File: config.mk
export PLATFORM = asap7
export DESIGN_NAME = sprite_blit
export DESIGN_NICKNAME = d
export VERILOG_FILES = /design/src/rtl/sprite_blit.sv
export SDC_FILE = /design/constraint.sdc
export NUM_CORES = 1
export LEC_CHECK = 0
export ABC_AREA = 1
export BUFFER_PORTS_ARGS = -buffer_cell BUFx3_ASAP7_75t_R
export CORE_MARGIN = 0.75
export CORE_UTILIZATION = 55
export CORNER = BC
export DETAILED_ROUTE_END_ITERATION = 8
export GPL_ROUTABILITY_DRIVEN = 1
export PLACE_DENSITY = 0.77
export RECOVER_POWER = 100
export SLEW_MARGIN = 20
export SYNTH_ARGS = -nofsm -noshare
export SYNTH_HDL_FRONTEND = slang
export SYNTH_SLANG_ARGS = --single-unit
File: constraint.sdc
# times in ps, capacitances in fF
create_clock -name i_clk -period 708 [get_ports i_clk]
set_input_delay 106.2 -clock i_clk [delete_from_list [all_inputs] [get_ports i_clk]]
set_output_delay 106.2 -clock i_clk [all_outputs]
set_load 2 [all_outputs]
File: src/rtl/sprite_blit.sv
// sprite_blit: pipelined tile blitter for the VGA framebuffer.
// Copies a TILE_W x TILE_H sprite from sprite ROM to grid cell
// (tile_x, tile_y), one pixel per clock, with opaque / keyed / fill /
// keyed+hflip modes. Clipped and keyed pixels still take their slot, so a
// blit always lasts N + MEM_LAT + 1 cycles after accept.
//
// Ports:
//   i_clk, i_rst        clock, synchronous active-high reset
//   i_en / o_rdy        start handshake (accepted when both high in IDLE)
//   i_tile_x, i_tile_y  grid cell, latched at accept
//   i_sprite_base       ROM address of sprite pixel (0,0), latched at accept
//   i_mode              00 opaque, 01 keyed, 10 fill, 11 keyed+hflip
//   i_fill_color        fill value, latched at accept
//   o_rd_addr/i_rd_data ROM read port, MEM_LAT cycles of read latency
//   o_wr_addr, o_wr_data, o_wren  framebuffer write port
//   o_done              one-cycle pulse at blit completion
module sprite_blit #(
  parameter int SCREEN_W = 640,
  parameter int SCREEN_H = 480,
  parameter int TILE_W   = 29,
  parameter int TILE_H   = 29,
  parameter int GRID_X0  = 102,
  parameter int GRID_Y0  = 22,
  parameter int MEM_LAT  = 2,
  parameter int ROM_AW   = 15,
  parameter int FB_AW    = 19,
  parameter int PIX_W    = 8,
  parameter logic [PIX_W-1:0] KEY = 8'hE3
) (
  input  logic              i_clk,
  input  logic              i_rst,
  input  logic              i_en,
  output logic              o_rdy,
  input  logic [4:0]        i_tile_x,
  input  logic [4:0]        i_tile_y,
  input  logic [ROM_AW-1:0] i_sprite_base,
  input  logic [1:0]        i_mode,
  input  logic [PIX_W-1:0]  i_fill_color,
  output logic [ROM_AW-1:0] o_rd_addr,
  input  logic [PIX_W-1:0]  i_rd_data,
  output logic [FB_AW-1:0]  o_wr_addr,
  output logic [PIX_W-1:0]  o_wr_data,
  output logic              o_wren,
  output logic              o_done
);

  // Coordinate width: must hold the far edge of the farthest grid cell.
  localparam int XMAX = 31 * TILE_W + GRID_X0 + TILE_W;
  localparam int YMAX = 31 * TILE_H + GRID_Y0 + TILE_H;
  localparam int CMAX = (XMAX > YMAX) ? XMAX : YMAX;
  localparam int CW   = $clog2(CMAX + 1);
  localparam int CCW  = $clog2(TILE_W + 1);
  localparam int RCW  = $clog2(TILE_H + 1);

  typedef enum logic [1:0] {S_IDLE, S_ISSUE, S_DRAIN, S_DONE} state_t;

  state_t                        r_state;
  logic [1:0]                    r_mode;
  logic [PIX_W-1:0]              r_fill;
  logic [CW-1:0]                 r_x0, r_x, r_y;
  logic [CCW-1:0]                r_col;
  logic [RCW-1:0]                r_row;
  logic [ROM_AW-1:0]             r_rd_addr;
  logic [2:0]                    r_cnt;
  // Stage 0 is the issue stage; stage MEM_LAT lines up with i_rd_data.
  logic [MEM_LAT:0]              r_vld_pipe;
  logic [MEM_LAT:0]              r_ins_pipe;
  logic [MEM_LAT:0][FB_AW-1:0]   r_fb_pipe;

  logic [CW-1:0]    w_x0, w_y0, w_nx, w_ny;
  logic [FB_AW-1:0] w_fb0;
  logic             w_col_last, w_row_last, w_hflip, w_key_hit;

  // Cell origin: constant multiplies, evaluated only at accept.
  assign w_x0  = CW'(GRID_X0) + CW'(i_tile_x) * CW'(TILE_W);
  assign w_y0  = CW'(GRID_Y0) + CW'(i_tile_y) * CW'(TILE_H);
  assign w_fb0 = FB_AW'(w_y0) * FB_AW'(SCREEN_W) + FB_AW'(w_x0);

  assign w_col_last = (r_col == CCW'(TILE_W - 1));
  assign w_row_last = (r_row == RCW'(TILE_H - 1));
  assign w_hflip    = (r_mode == 2'b11);

  // Screen coordinate of the pixel issued next cycle; its in-screen flag is
  // registered alongside it so clipping rides the same pipe as the address.
  always_comb begin
    w_nx = r_x;
    w_ny = r_y;
    if (r_state == S_IDLE) begin
      w_nx = w_x0;
      w_ny = w_y0;
    end else if (r_state == S_ISSUE) begin
      if (w_col_last) begin
        w_nx = r_x0;
        w_ny = r_y + CW'(1);
      end else begin
        w_nx = r_x + CW'(1);
      end
    end
  end

  assign w_key_hit = r_mode[0] && (i_rd_data == KEY);
  assign o_rd_addr = r_rd_addr;
  assign o_wren    = r_vld_pipe[MEM_LAT] && r_ins_pipe[MEM_LAT] && !w_key_hit;
  assign o_wr_addr = r_vld_pipe[MEM_LAT] ? r_fb_pipe[MEM_LAT] : '0;
  assign o_wr_data = !r_vld_pipe[MEM_LAT] ? '0 :
                     (r_mode == 2'b10)    ? r_fill : i_rd_data;

  always_ff @(posedge i_clk) begin
    if (i_rst) begin
      r_state    <= S_IDLE;
      o_rdy      <= 1'b1;
      o_done     <= 1'b0;
      r_mode     <= '0;
      r_fill     <= '0;
      r_x0       <= '0;
      r_x        <= '0;
      r_y        <= '0;
      r_col      <= '0;
      r_row      <= '0;
      r_rd_addr  <= '0;
      r_cnt      <= '0;
      r_vld_pipe <= '0;
      r_ins_pipe <= '0;
      r_fb_pipe  <= '0;
    end else begin
      r_vld_pipe[MEM_LAT:1] <= r_vld_pipe[MEM_LAT-1:0];
      r_ins_pipe[MEM_LAT:1] <= r_ins_pipe[MEM_LAT-1:0];
      r_fb_pipe[MEM_LAT:1]  <= r_fb_pipe[MEM_LAT-1:0];
      r_vld_pipe[0] <= 1'b0;
      r_ins_pipe[0] <= (w_nx < CW'(SCREEN_W)) && (w_ny < CW'(SCREEN_H));
      r_x           <= w_nx;
      r_y           <= w_ny;
      o_done        <= 1'b0;
      case (r_state)
        S_IDLE: if (i_en) begin
          r_mode        <= i_mode;
          r_fill        <= i_fill_color;
          r_x0          <= w_x0;
          r_col         <= '0;
          r_row         <= '0;
          r_fb_pipe[0]  <= w_fb0;
          // hflip walks each row right to left
          r_rd_addr     <= i_sprite_base +
                           ((i_mode == 2'b11) ? ROM_AW'(TILE_W - 1) : '0);
          r_vld_pipe[0] <= 1'b1;
          o_rdy         <= 1'b0;
          r_state       <= S_ISSUE;
        end
        S_ISSUE: begin
          if (w_col_last) begin
            r_col        <= '0;
            r_row        <= r_row + RCW'(1);
            r_fb_pipe[0] <= r_fb_pipe[0] + FB_AW'(SCREEN_W - TILE_W + 1);
            r_rd_addr    <= r_rd_addr +
                            (w_hflip ? ROM_AW'(2 * TILE_W - 1) : ROM_AW'(1));
          end else begin
            r_col        <= r_col + CCW'(1);
            r_fb_pipe[0] <= r_fb_pipe[0] + FB_AW'(1);
            r_rd_addr    <= w_hflip ? r_rd_addr - ROM_AW'(1)
                                    : r_rd_addr + ROM_AW'(1);
          end
          if (w_col_last && w_row_last) begin
            r_cnt   <= '0;
            r_state <= S_DRAIN;
          end else begin
            r_vld_pipe[0] <= 1'b1;
          end
        end
        S_DRAIN: begin
          if (r_cnt == 3'(MEM_LAT - 1)) begin
            o_done  <= 1'b1;
            o_rdy   <= 1'b1;
            r_state <= S_DONE;
          end else begin
            r_cnt <= r_cnt + 3'd1;
          end
        end
        default: r_state <= S_IDLE;  // S_DONE: rdy already high, no accept
      endcase
    end
  end

endmodule

==> metrics.txt <==
root buffer cell=BUFx4; post-synthesis cell type count=between 40 and 50; Post-synth top cells=161 x INVx1, 148 x NOR2x1, 137 x DFFHQNx1; number of fill cells=roughly 1300; post_cts resized=0; setup TNS=0 ps; Net Switching=between 0.0005 and 0.0006 W; Clock transition at path regs=around 16 ps; Detailed Place HPWL=between 1.5 and 2 mm; antenna fix cells=0; synth top area cells=DFFHQNx1 30%, NOR2x1 9.7%, AO21x1 6.4%, XOR2x2 6.1%, INVx1 5.3%; total track usage=about a tenth; register area=roughly 40 µm²; core box area=~240 µm²; Critical Path RT=around 760 ps; number of top-level pins=approximately 90; Final Hold Vio Count=0; P&R area growth vs syn=10.1%; R2R cell count=12; Detail Route Antenna Nets=0; unrepaired setup endpoints after global routing=no; largest net degree at the start of global routing=50; post-synthesis sequential area ratio=approximately 30%; drc violations=0; Die Ht=between 15 and 20 µm; Final #Nets=between 1000 and 1500; R2R setup slack=266 ps; Clock Skew=slightly below 5 ps; Internal Power=between 0.0008 and 0.0009 W; Startpoint Class=input port; WHS Path Cells=1; first-pass GRT wire length=4.01 mm; Avg Cell Area, Syn=0.120 µm²; clock network power share=about 22%; PwrDens=9850 nW/µm²; Net Sw Frac=between 30 and 40%; Fmax=between 1500 and 2000 MHz; Arr. time, crit path=between 600 and 700 ps; Initial Util=a little under three fifths; status=completed; vias in the first global route=8623; DRT iter0 DRCs=approximately 220; yosys warns=1; worst hold start=r_vld_pipe[0]$_SDFF_PP0_; Main synth FF type=DFFHQNx1; share of the synthesized area in the top cell type=around 30%; Async SR Flop Fraction=0%; peak supply drop=around 0.0033 V; register share of total power=30.9%; # hold bufs at CTS=0; final setup fails=0; Remaining Overflow, GRT=0; Sink Count=between 100 and 150; crit share post-route=a little under nine tenths; Post-Syn Instances=around 1100; Hold Path End=r_vld_pipe[1]$_SDFF_PP0_; worst-margin pin slew=between 200 and 250 ps; iteration count of the initial detailed-routing pass=3; TritonCTS buffer count=17; die width=17.1 µm; smallest hold slack=approximately 28 ps; Mapped Nets=between 1000 and 1500; relative slew slack=between 30% and 40%; Setup Crit Path Kind=in -> reg; port bufs=90; leakage power=around 90 nW; cell with the most instances after synthesis=INVx1; logic gate share of total power=46.8%; die area=around 290 µm²; drt total wl=roughly 2.5 mm; share of cells above drive strength 1=~28%; DR WL/cell=1.89 µm; vias=slightly above 9000; CTS tree=done; reg2reg end=r_cnt[1]$_SDFFE_PP0P_; MaxCap Viol Count=0; Setup Buffers After CTS=0; row cnt=57; multi-input combinational cell area=between 80 and 90 µm²; Yosys reg bits=about 140; Vias/cell=approximately 7; GPL Wtd Cong=0.554; HP Class=reg -> reg; worst skew pair latency=approximately 63 ps; Tmin final=610 ps; critical path peak fanout=8; Pins Over Slew Limit=0; worst r2r src=r_state[1]$_SDFFE_PP0P_; synthesized area=~130 µm²; post-synth top area cell=DFFHQNx1; CTS H-Tree Depth=4; Worst Setup End Kind=flip-flop; clock tree buffer depth=2
cells by family after synthesis:
family / after synthesis / synth area share, %
flops: 137 / 29.9
simple gates: 341 / 23.3
fa+ha+maj: 20 / 2.94
buf+inv: 216 / 8.55
compound gates: 329 / 27.2
xor+xnor: 68 / 8.17
worst max path at each step:
stage                           start                    endpoint  cells after the start
after detailed placement  i_tile_y[1]  r_fb_pipe[16]$_SDFFE_PP0P_                     19
after CTS                 i_tile_y[1]  r_fb_pipe[16]$_SDFFE_PP0P_                     19
after floorplan           i_tile_y[1]  r_fb_pipe[16]$_SDFFE_PP0P_                     19
final                     i_tile_y[1]  r_fb_pipe[16]$_SDFFE_PP0P_                     19
after global routing      i_tile_y[1]  r_fb_pipe[16]$_SDFFE_PP0P_                     19
after global placement    i_tile_y[1]  r_fb_pipe[16]$_SDFFE_PP0P_                     19
sequential cells by signal, summed over array words and instances (netlist names):
register and cells:
r_fb_pipe 57, o_rd_addr 15, r_x 11, r_y 11, r_x0 10, r_fill 8, r_col 5, r_row 5
r_cnt 3, r_ins_pipe 3, r_vld_pipe 3, r_mode 2, r_state 2, o_done 1, o_rdy 1
critical path: stages:
cell,delay [ps]
BUFx2,18
INVx1,39
FAx1,78
INVx1,22
XOR2x2,34
NAND2x1,10
FAx1,16
INVx1,13
FAx1,85
XNOR2x2,40
FAx1,17
INVx1,12
FAx1,17
INVx1,13
FAx1,70
AND2x2,32
AOI21x1,11
AO21x1,20
AOI21x1,7
cell type report:
| type | instances | area share (%) |
|---|---|---|
| clock buffer | 19 | 2.74 |
| tap | 114 | 2.26 |
| timing repair buffer | 96 | 5.19 |
| multi-input combinational | 758 | 55.8 |
| inverter | 168 | 5.04 |
| clock inverter | 13 | 1.82 |
| sequential | 137 | 27.1 |
metrics by stage:
| step | area, µm² | total power, W | util (%) | cells | worst slack [ps] |
|---|---|---|---|---|---|
| floorplan | 134 | 0.00106 | - | 1111 | 107 |
| CTS | 148 | 0.00146 | 61.9 | 1305 | 130 |
| finish | 147 | 0.00145 | 61.5 | 1305 | 98.4 |
| detailed placement | 141 | 0.00114 | 59.1 | 1273 | 61.9 |
| global route | 147 | 0.00150 | 61.5 | 1305 | 72.5 |
| global placement | 141 | 0.00113 | 59.1 | 1273 | 68.7 |
routing by layer:
metal	wire length (µm)	vias to the layer above	track usage [%]
M7	0	-	0
M6	0	0	0
M5	36	0	1.87
M4	251	48	2.27
M3	1200	486	21.2
M2	978	5073	25.9
M1	-	3726	-
layout by cell type, fill, tap and decap left out, types with 3 or more instances in the layout:
master / Yosys / routed
NAND2x1: 78 / 80
NOR2x1: 148 / 149
AO22x1: 20 / 20
INVx1: 161 / 164
AND2x2: 48 / 49
INVx2: 5 / 3
BUFx2: 39 / 52
OA211x2: 21 / 21
OA21x2: 52 / 52
BUFx3: 3 / 44
AND4x1: 3 / 3
BUFx10: 0 / 16
INVx3: 2 / 4
NOR2x2: 4 / 3
OAI21x1: 47 / 47
OR4x1: 6 / 6
AO32x1: 14 / 14
AO21x1: 98 / 98
AOI22x1: 4 / 4
AOI21x1: 51 / 51
OR3x1: 6 / 6
XOR2x2: 51 / 51
AND3x1: 32 / 32
OAI22x1: 7 / 7
FAx1: 18 / 18
DFFHQNx1: 137 / 137
AOI221x1: 8 / 8
CKINVDCx5p33: 0 / 3
AO221x1: 3 / 3
NAND2x2: 9 / 7
XNOR2x2: 16 / 16
power by group through the flow:
| stage | sequential (W) | clock [W] | combinational, W |
|---|---|---|---|
| floorplan | 0.000446 | 0 | 0.000617 |
| global placement | 0.000457 | 0 | 0.000673 |
| detailed placement | 0.000457 | 0 | 0.000680 |
| CTS | 0.000448 | 0.000326 | 0.000682 |
| global route | 0.000451 | 0.000335 | 0.000710 |
| finish | 0.000447 | 0.000324 | 0.000678 |
Power figures use the tool's default switching activity.
